### src/rtl/imm_pkg.sv
// Shared encodings for the immediate generator: instruction mode field and control FSM states.
package imm_pkg;

  typedef enum logic [1:0] {
    IMM_SEXT   = 2'b00,
    IMM_ZEXT   = 2'b01,
    IMM_SHL    = 2'b10,
    IMM_PREFIX = 2'b11
  } imm_mode_e;

  typedef enum logic {
    ST_IDLE     = 1'b0,
    ST_PREFIXED = 1'b1
  } imm_state_e;

endpackage

### src/rtl/imm_extend_unit_if.sv
// Decode-side bundle of the immediate generator: request, pipeline control and registered result.
interface imm_extend_unit_if #(
  parameter int IN_W  = 11,
  parameter int OUT_W = 16
);
  import imm_pkg::*;

  logic              in_valid;
  imm_mode_e         mode;
  logic [IN_W-1:0]   imm_in;
  logic              stall;
  logic              flush;
  logic [OUT_W-1:0]  imm_out;
  logic              out_valid;
  logic              prefix_pend;

  modport master (
    output in_valid, mode, imm_in, stall, flush,
    input  imm_out, out_valid, prefix_pend
  );

  modport slave (
    input  in_valid, mode, imm_in, stall, flush,
    output imm_out, out_valid, prefix_pend
  );

endinterface

### src/rtl/imm_extend_unit_widen.sv
// imm_widen: combinational IN_W -> OUT_W widening; a pending prefix replaces the top bits of SEXT/ZEXT.
module imm_widen
  import imm_pkg::*;
#(
  parameter int IN_W  = 11,
  parameter int OUT_W = 16
) (
  input  imm_mode_e             mode,
  input  logic                  use_prefix,
  input  logic [OUT_W-IN_W-1:0] prefix,
  input  logic [IN_W-1:0]       imm,
  output logic [OUT_W-1:0]      val
);

  localparam int P_W = OUT_W - IN_W;

  // Select the widened value; mode 11 reaching here is treated as a sign-extend
  always_comb begin
    val = {{P_W{imm[IN_W-1]}}, imm};
    if (use_prefix && (mode != IMM_SHL)) begin
      val = {prefix, imm};
    end else begin
      case (mode)
        IMM_SEXT: val = {{P_W{imm[IN_W-1]}}, imm};
        IMM_ZEXT: val = {{P_W{1'b0}}, imm};
        IMM_SHL:  val = {imm, {P_W{1'b0}}};
        default:  val = {{P_W{imm[IN_W-1]}}, imm};
      endcase
    end
  end

endmodule

### src/rtl/imm_extend_unit.sv
// Registered immediate generator with stall/flush control. Define IMM_PREFIX_EN to build the
// PREFIX long-immediate mode and its IDLE/PREFIXED FSM; otherwise mode 11 acts as SEXT.
module imm_extend_unit
  import imm_pkg::*;
#(
  parameter int IN_W  = 11,
  parameter int OUT_W = 16
) (
  input  logic clk,
  input  logic reset,
  imm_extend_unit_if.slave bus
);

  localparam int P_W = OUT_W - IN_W;

  logic [OUT_W-1:0] imm_r;
  logic [OUT_W-1:0] imm_nxt_s;
  logic             valid_r;
  logic             valid_nxt_s;
  logic [OUT_W-1:0] widen_s;
  logic             use_prefix_s;
  logic [P_W-1:0]   prefix_s;

`ifdef IMM_PREFIX_EN
  imm_state_e     state_r;
  imm_state_e     state_nxt_s;
  logic [P_W-1:0] prefix_r;
  logic [P_W-1:0] prefix_nxt_s;

  assign use_prefix_s = (state_r == ST_PREFIXED);
  assign prefix_s     = prefix_r;
`else
  assign use_prefix_s = 1'b0;
  assign prefix_s     = {P_W{1'b0}};
`endif

  imm_widen #(.IN_W(IN_W), .OUT_W(OUT_W)) u_widen (
    .mode       (bus.mode),
    .use_prefix (use_prefix_s),
    .prefix     (prefix_s),
    .imm        (bus.imm_in),
    .val        (widen_s)
  );

  // Next-state and output decode; priority flush > stall > normal operation
  always_comb begin
    imm_nxt_s   = imm_r;
    valid_nxt_s = valid_r;
`ifdef IMM_PREFIX_EN
    state_nxt_s  = state_r;
    prefix_nxt_s = prefix_r;
`endif
    if (bus.flush) begin
      valid_nxt_s = 1'b0;
`ifdef IMM_PREFIX_EN
      state_nxt_s = ST_IDLE;
`endif
    end else if (bus.stall) begin
      valid_nxt_s = valid_r;
    end else if (!bus.in_valid) begin
      valid_nxt_s = 1'b0;
`ifdef IMM_PREFIX_EN
    end else if (bus.mode == IMM_PREFIX) begin
      valid_nxt_s  = 1'b0;
      prefix_nxt_s = bus.imm_in[P_W-1:0];
      state_nxt_s  = ST_PREFIXED;
`endif
    end else begin
      imm_nxt_s   = widen_s;
      valid_nxt_s = 1'b1;
`ifdef IMM_PREFIX_EN
      state_nxt_s = ST_IDLE;
`endif
    end
  end

  // State and output registers
  always_ff @(posedge clk) begin
    if (reset) begin
      imm_r   <= {OUT_W{1'b0}};
      valid_r <= 1'b0;
`ifdef IMM_PREFIX_EN
      state_r  <= ST_IDLE;
      prefix_r <= {P_W{1'b0}};
`endif
    end else begin
      imm_r   <= imm_nxt_s;
      valid_r <= valid_nxt_s;
`ifdef IMM_PREFIX_EN
      state_r  <= state_nxt_s;
      prefix_r <= prefix_nxt_s;
`endif
    end
  end

  assign bus.imm_out   = imm_r;
  assign bus.out_valid = valid_r;
`ifdef IMM_PREFIX_EN
  assign bus.prefix_pend = (state_r == ST_PREFIXED);
`else
  assign bus.prefix_pend = 1'b0;
`endif

endmodule
### src/flat_wrapper.sv
// flat-port wrapper written by rule: the top's interface ports become plain ports
module imm_extend_unit_flat import imm_pkg::*;
#(
  parameter int IN_W  = 11,
  parameter int OUT_W = 16
)
  (clk, reset, bus_in_valid, bus_mode, bus_imm_in, bus_stall, bus_flush, bus_imm_out, bus_out_valid, bus_prefix_pend);
  imm_extend_unit_if #(.IN_W(IN_W), .OUT_W(OUT_W)) bus_i ();
  input  logic clk;
  input  logic reset;
  input wire logic [$bits(bus_i.in_valid)-1:0] bus_in_valid;
  input wire logic [$bits(bus_i.mode)-1:0] bus_mode;
  input wire logic [$bits(bus_i.imm_in)-1:0] bus_imm_in;
  input wire logic [$bits(bus_i.stall)-1:0] bus_stall;
  input wire logic [$bits(bus_i.flush)-1:0] bus_flush;
  output wire logic [$bits(bus_i.imm_out)-1:0] bus_imm_out;
  output wire logic [$bits(bus_i.out_valid)-1:0] bus_out_valid;
  output wire logic [$bits(bus_i.prefix_pend)-1:0] bus_prefix_pend;
  assign bus_i.in_valid = bus_in_valid;
  assign bus_i.mode = bus_mode;
  assign bus_i.imm_in = bus_imm_in;
  assign bus_i.stall = bus_stall;
  assign bus_i.flush = bus_flush;
  assign bus_imm_out = bus_i.imm_out;
  assign bus_out_valid = bus_i.out_valid;
  assign bus_prefix_pend = bus_i.prefix_pend;
  imm_extend_unit #(.IN_W(IN_W), .OUT_W(OUT_W)) u_core (.clk(clk), .reset(reset), .bus(bus_i));
endmodule
### config.mk
export PLATFORM = asap7
export DESIGN_NAME = imm_extend_unit_flat
export DESIGN_NICKNAME = d
export VERILOG_FILES = /design/src/rtl/imm_pkg.sv /design/src/rtl/imm_extend_unit_if.sv /design/src/rtl/imm_extend_unit_widen.sv /design/src/rtl/imm_extend_unit.sv /design/src/flat_wrapper.sv
export SDC_FILE = /design/constraint.sdc
export NUM_CORES = 1
export LEC_CHECK = 0
export ABC_AREA = 1
export BUFFER_PORTS_ARGS = -buffer_cell BUFx2_ASAP7_75t_R
export CAP_MARGIN = 20
export CORE_MARGIN = 2.5
export CORE_UTILIZATION = 50
export CORNER = TC
export DETAILED_ROUTE_END_ITERATION = 10
export GPL_TIMING_DRIVEN = 0
export MAX_ROUTING_LAYER = M5
export PLACE_DENSITY_LB_ADDON = 0.15
export SLEW_MARGIN = 20
export SYNTH_ARGS = -nofsm -noshare
export SYNTH_HDL_FRONTEND = slang
export SYNTH_SLANG_ARGS = --single-unit
export TNS_END_PERCENT = 30
### constraint.sdc
# times in ps, capacitances in fF
create_clock -name clk -period 140 [get_ports clk]
set_input_delay 14 -clock clk [delete_from_list [all_inputs] [get_ports clk]]
set_output_delay 14 -clock clk [all_outputs]
set_load 2 [all_outputs]
Word-level counts from Yosys, hierarchy flattened
Cells that the tools add are included.

Register bits: 17. Bits of input ports: 18. Output and inout port bits: 18. Logic and storage cells: 10.

Eq/ne operators: 2. Mux-type cells: 2. Bitwise logic cells: 2. Reduce and logical (&&, ||, !) cells: 2.

Operators with widths (count): 16-bit one-hot mux with 2 select lines (1); 3-bit AND reduction (1); 2-bit by 1-bit equality test with 1-bit output (second input constant) (1); 2-bit equality test (second input constant) (1); 1-bit NOT (2); 2-bit OR reduction (1); 1-bit 2-to-1 mux (1).

Depth between registers and ports, before layout
Word-level depth: 2. Mapped depth: 6.

Cells and area by module
A second synthesis with hierarchy kept.

Cell total of the unflattened synthesis: 147. Area, all modules: 18.925 um^2.

By module, submodules not included: imm_extend_unit (times used 1, cells an instance 97, area each 14.128 um^2, seq. area each 4.957 um^2); imm_widen (times used 1, cells an instance 50, area each 4.797 um^2, seq. area each 0.000 um^2).

Worst setup path before layout
OpenSTA, ideal clock, no wires.

Kind: in2reg. From: in bus_mode[1]. To: reg u_core.imm_r[14] (netlist: u_core.bus.imm_out[14]). Arrival: 111.8 ps. Required time: 118.9 ps. Slack: 7.1 ps. Stages: 6. Buffers on the path: 1. Cells stage by stage: BUFx12f INVx11 NOR2x2 INVx3 AOI21x1 AOI21x1.

Word-level cells in the longest chain between the ends: 2.

Ends and longest elaborated chain: start, declared (line flat_wrapper.sv:12) `input wire logic [$bits(bus_i.mode)-1:0] bus_mode;`; 2-bit equality test or 2-bit by 1-bit equality test with 1-bit output (tied branches) (line imm_extend_unit_widen.sv:23) `case (mode)`; 16-bit one-hot mux with 2 select lines * (line imm_extend_unit_widen.sv:23); end signal, assigned (line imm_extend_unit.sv:80) `imm_r <= {OUT_W{1'b0}};`; end signal, assigned (line imm_extend_unit.sv:87) `imm_r <= imm_nxt_s;`; end, declared (line imm_extend_unit.sv:16) `logic [OUT_W-1:0] imm_r;`.

Mark *: on every way between the ends. The rest lies on a longest branch, timed or not. A chain may end at the register's enable or synchronous reset.

Worst setup path in the final report
From: reg u_core.imm_r[12] (netlist: u_core.bus.imm_out[12]). To: out bus_imm_out[12].

RTL lines: end, declared (line flat_wrapper.sv:16) `output wire logic [$bits(bus_i.imm_out)-1:0] bus_imm_out;`.

No word-level cell between the ends.

==> summary.txt <==
Run status
  – Outcome: complete, but fails checks
  – Failing checks: setup timing

Power
  – Total power: between 300 and 400 µW
  – Peak VDD IR: 8980 µV
  – Static Leak: 18.7 nW
  – Pwr Density: 15600 mW/mm²

Floorplan
  – Die Area: 111 µm²
  – Die H: 10.5 µm
  – Die Wd: 10.5 µm
  – Num ports: 36
  – Rows: 19
  – CORE AREA: between 20 and 30 µm²
  – Starting Density: between 50% and 60%

Detailed routing
  – Drt first-iter violations: 9
  – Drt wl/cell: approximately 1.5 µm
  – Post-route DRC: 0
  – Routed vias/inst: roughly 5
  – Final wirelength: 320 µm
  – DRT antenna net count: 0
  – First-pass DRT Iterations: 2
  – Routed via count: 1119

STA
  – Final period util: 107%
  – Worst Hold Slack: 2.79 ps
  – Setup Skew: 0 ps
  – Fin worst setup slack: -9.34 ps
  – RSZ-0062 raised after global routing: true
  – Hold violation count in the final report: 0
  – Final setup fails: 17
  – Final Critical Period: ~150 ps
  – Worst Tran Pin Value: 78.9 ps
  – Final Max Slew Viols: 0
  – Max_slew headroom: 75.3%
  – Fmax: 6.70 GHz

Synthesis
  – Post-synthesis cell type count: 20
  – Yosys warns: 1
  – Mapped Avg Cell Area: 0.119 µm²
  – Syn_nets: around 150
  – FF+latch count, synth: 17
  – Seq/Total Area, Yosys: 32.5%
  – Mapped Cells: about 130
  – Post-Syn Area: about 15 µm²

Global routing
  – Pin count of the biggest net entering global routing: 11
  – Grt total ovfl: 0
  – Vias in the first global route: approximately 1100
  – First-pass GRT wire length: 511 µm
  – Total GRT Usage: under 10%

CTS
  – Number of clock buffers inserted by TritonCTS: 3
  – Max H-tree Level: 1
  – Bufs on Longest Clock Path: 2
  – Worst-Skew Late Latency: 44 ps
  – Clock transition at path regs: 31 ps
  – CTS tree: built
  – Clk sinks: 17
  – Root buffer cell: BUFx2

Setup path
  – Worst reg2reg setup slack: 0.7 ps
  – Crit Path Class: reg2out
  – Arrival @ worst endpoint: 135 ps
  – Worst EP required: 126 ps
  – Startpoint Class: flop
  – Critical Path End Type: output pin
  – Crit-path max FO: 2

Job
  – Max Cap Violations: 0

Placed design
  – Worst slack, placed: -19.5 ps
  – Port bufs: 32
  – GP Congestion: 0.476
  – Area post-placement: about 19 µm²
  – Dpl hpwl: approximately 260 µm

Final layout
  – Synth-to-layout area growth: 34.8%
  – Multi-input gate area: about 7.6 µm²
  – Post-route cell area: 20.5 µm²
  – Register area: between 4 and 5 µm²
  – Share of post-route cells with drive strength above 1: 37.2%
  – Fill cells: 171
  – Nets: 199
  – Number of antenna diodes: 0

Min path
  – Hold/Removal Path Class: in2reg
-- layer usage --
layer	global-route usage, %	wire (µm)	vias to the layer above
M1	-	-	492
M5	1.91	24	0
M3	7.08	151	53
M7	-	0	-
M2	6.33	109	549
M6	-	0	0
M4	2.25	34	25
-- registers in the layout, summed over array words and instances (netlist names) --
register,cells
u_core.bus.out_valid,1
u_core.bus.imm_out,16
-- synthesized netlist by cell type (all sizes together) --
cell type | count | area share [%]
DFFHQN | 17 | 33
NOR2 | 16 | 9.6
NAND2 | 7 | 4.0
INV | 34 | 11
AOI21 | 11 | 8.4
OAI21 | 6 | 4.6
AND3 | 1 | 0.57
AO21 | 12 | 6.9
NOR3 | 11 | 12
OA21 | 5 | 3.3
NAND3 | 1 | 1.1
BUF | 6 | 6.1
TIELO | 1 | 0.29
-- worst paths after layout --
kind,endpoint,start,cells after the start
max reg2reg,u_core.bus.out_valid,u_core.bus.out_valid,5
min,u_core.bus.out_valid,bus_in_valid,4
min reg2reg,u_core.bus.imm_out[4],u_core.bus.imm_out[4],2
max,bus_imm_out[12],u_core.bus.imm_out[12],2
-- timing repair --
action	in CTS	in global routing
setup endpoints to repair	17	18
gates resized for setup	17	1
endpoints found under the hold margin	7	1
gates cloned	0	0
hold buffers	7	2
setup buffers	6	1
-- report_power, final --
| part | switching (mW) | internal, mW |
|---|---|---|
| logic | 0.0481 | 0.0429 |
| registers | 0.00324 | 0.152 |
| clock network | 0.0458 | 0.0292 |
-- per-stage QoR --
| stage | util (%) | std cells | TNS [ps] |
|---|---|---|---|
| after floorplan | - | 128 | 0 |
| after global placement | 66.8 | 198 | -236 |
| after detailed placement | 66.8 | 198 | -266 |
| after CTS | 72.4 | 215 | -155 |
| after global routing | 73.4 | 218 | -239 |
| final | 73.4 | 218 | -132 |
-- worst max-delay path: stages (launching register included) --
cell	delay (ps)
DFFHQNx1	54
INVx1	15
BUFx3	21
-- layout by cell type, fill, tap and decap left out, types with 2 or more instances in the layout --
cell and n:
INVx1 31, BUFx2 30, BUFx3 24, DFFHQNx1 17, NOR2x1 15, AO21x1 12
NOR3x1 11, AOI21x1 11, NAND2x1 7, OAI21x1 6, OA21x2 5, BUFx12f 2
-- final cells by class --
cell class / instances / share of cell area [%]
Tie cell: 1 / 0.213
Multi-Input combinational cell: 70 / 37.1
Buffer: 6 / 4.54
Timing Repair Buffer: 48 / 19.0
Clock buffer: 4 / 1.42
Tap cell: 38 / 5.39
Sequential cell: 17 / 24.1
Inverter: 34 / 8.16
-- cell families (layout without fill, tap and decap cells) --
logic type,Yosys count,count (layout),synth area share (%)
buffers and inverters,40,92,17.1
other,1,1,0.287
AOI/OAI and AO/OA,34,34,23.3
and+or+nand+nor,36,36,26.8
DFF,17,17,32.5
Power figures use the tool's default switching activity.
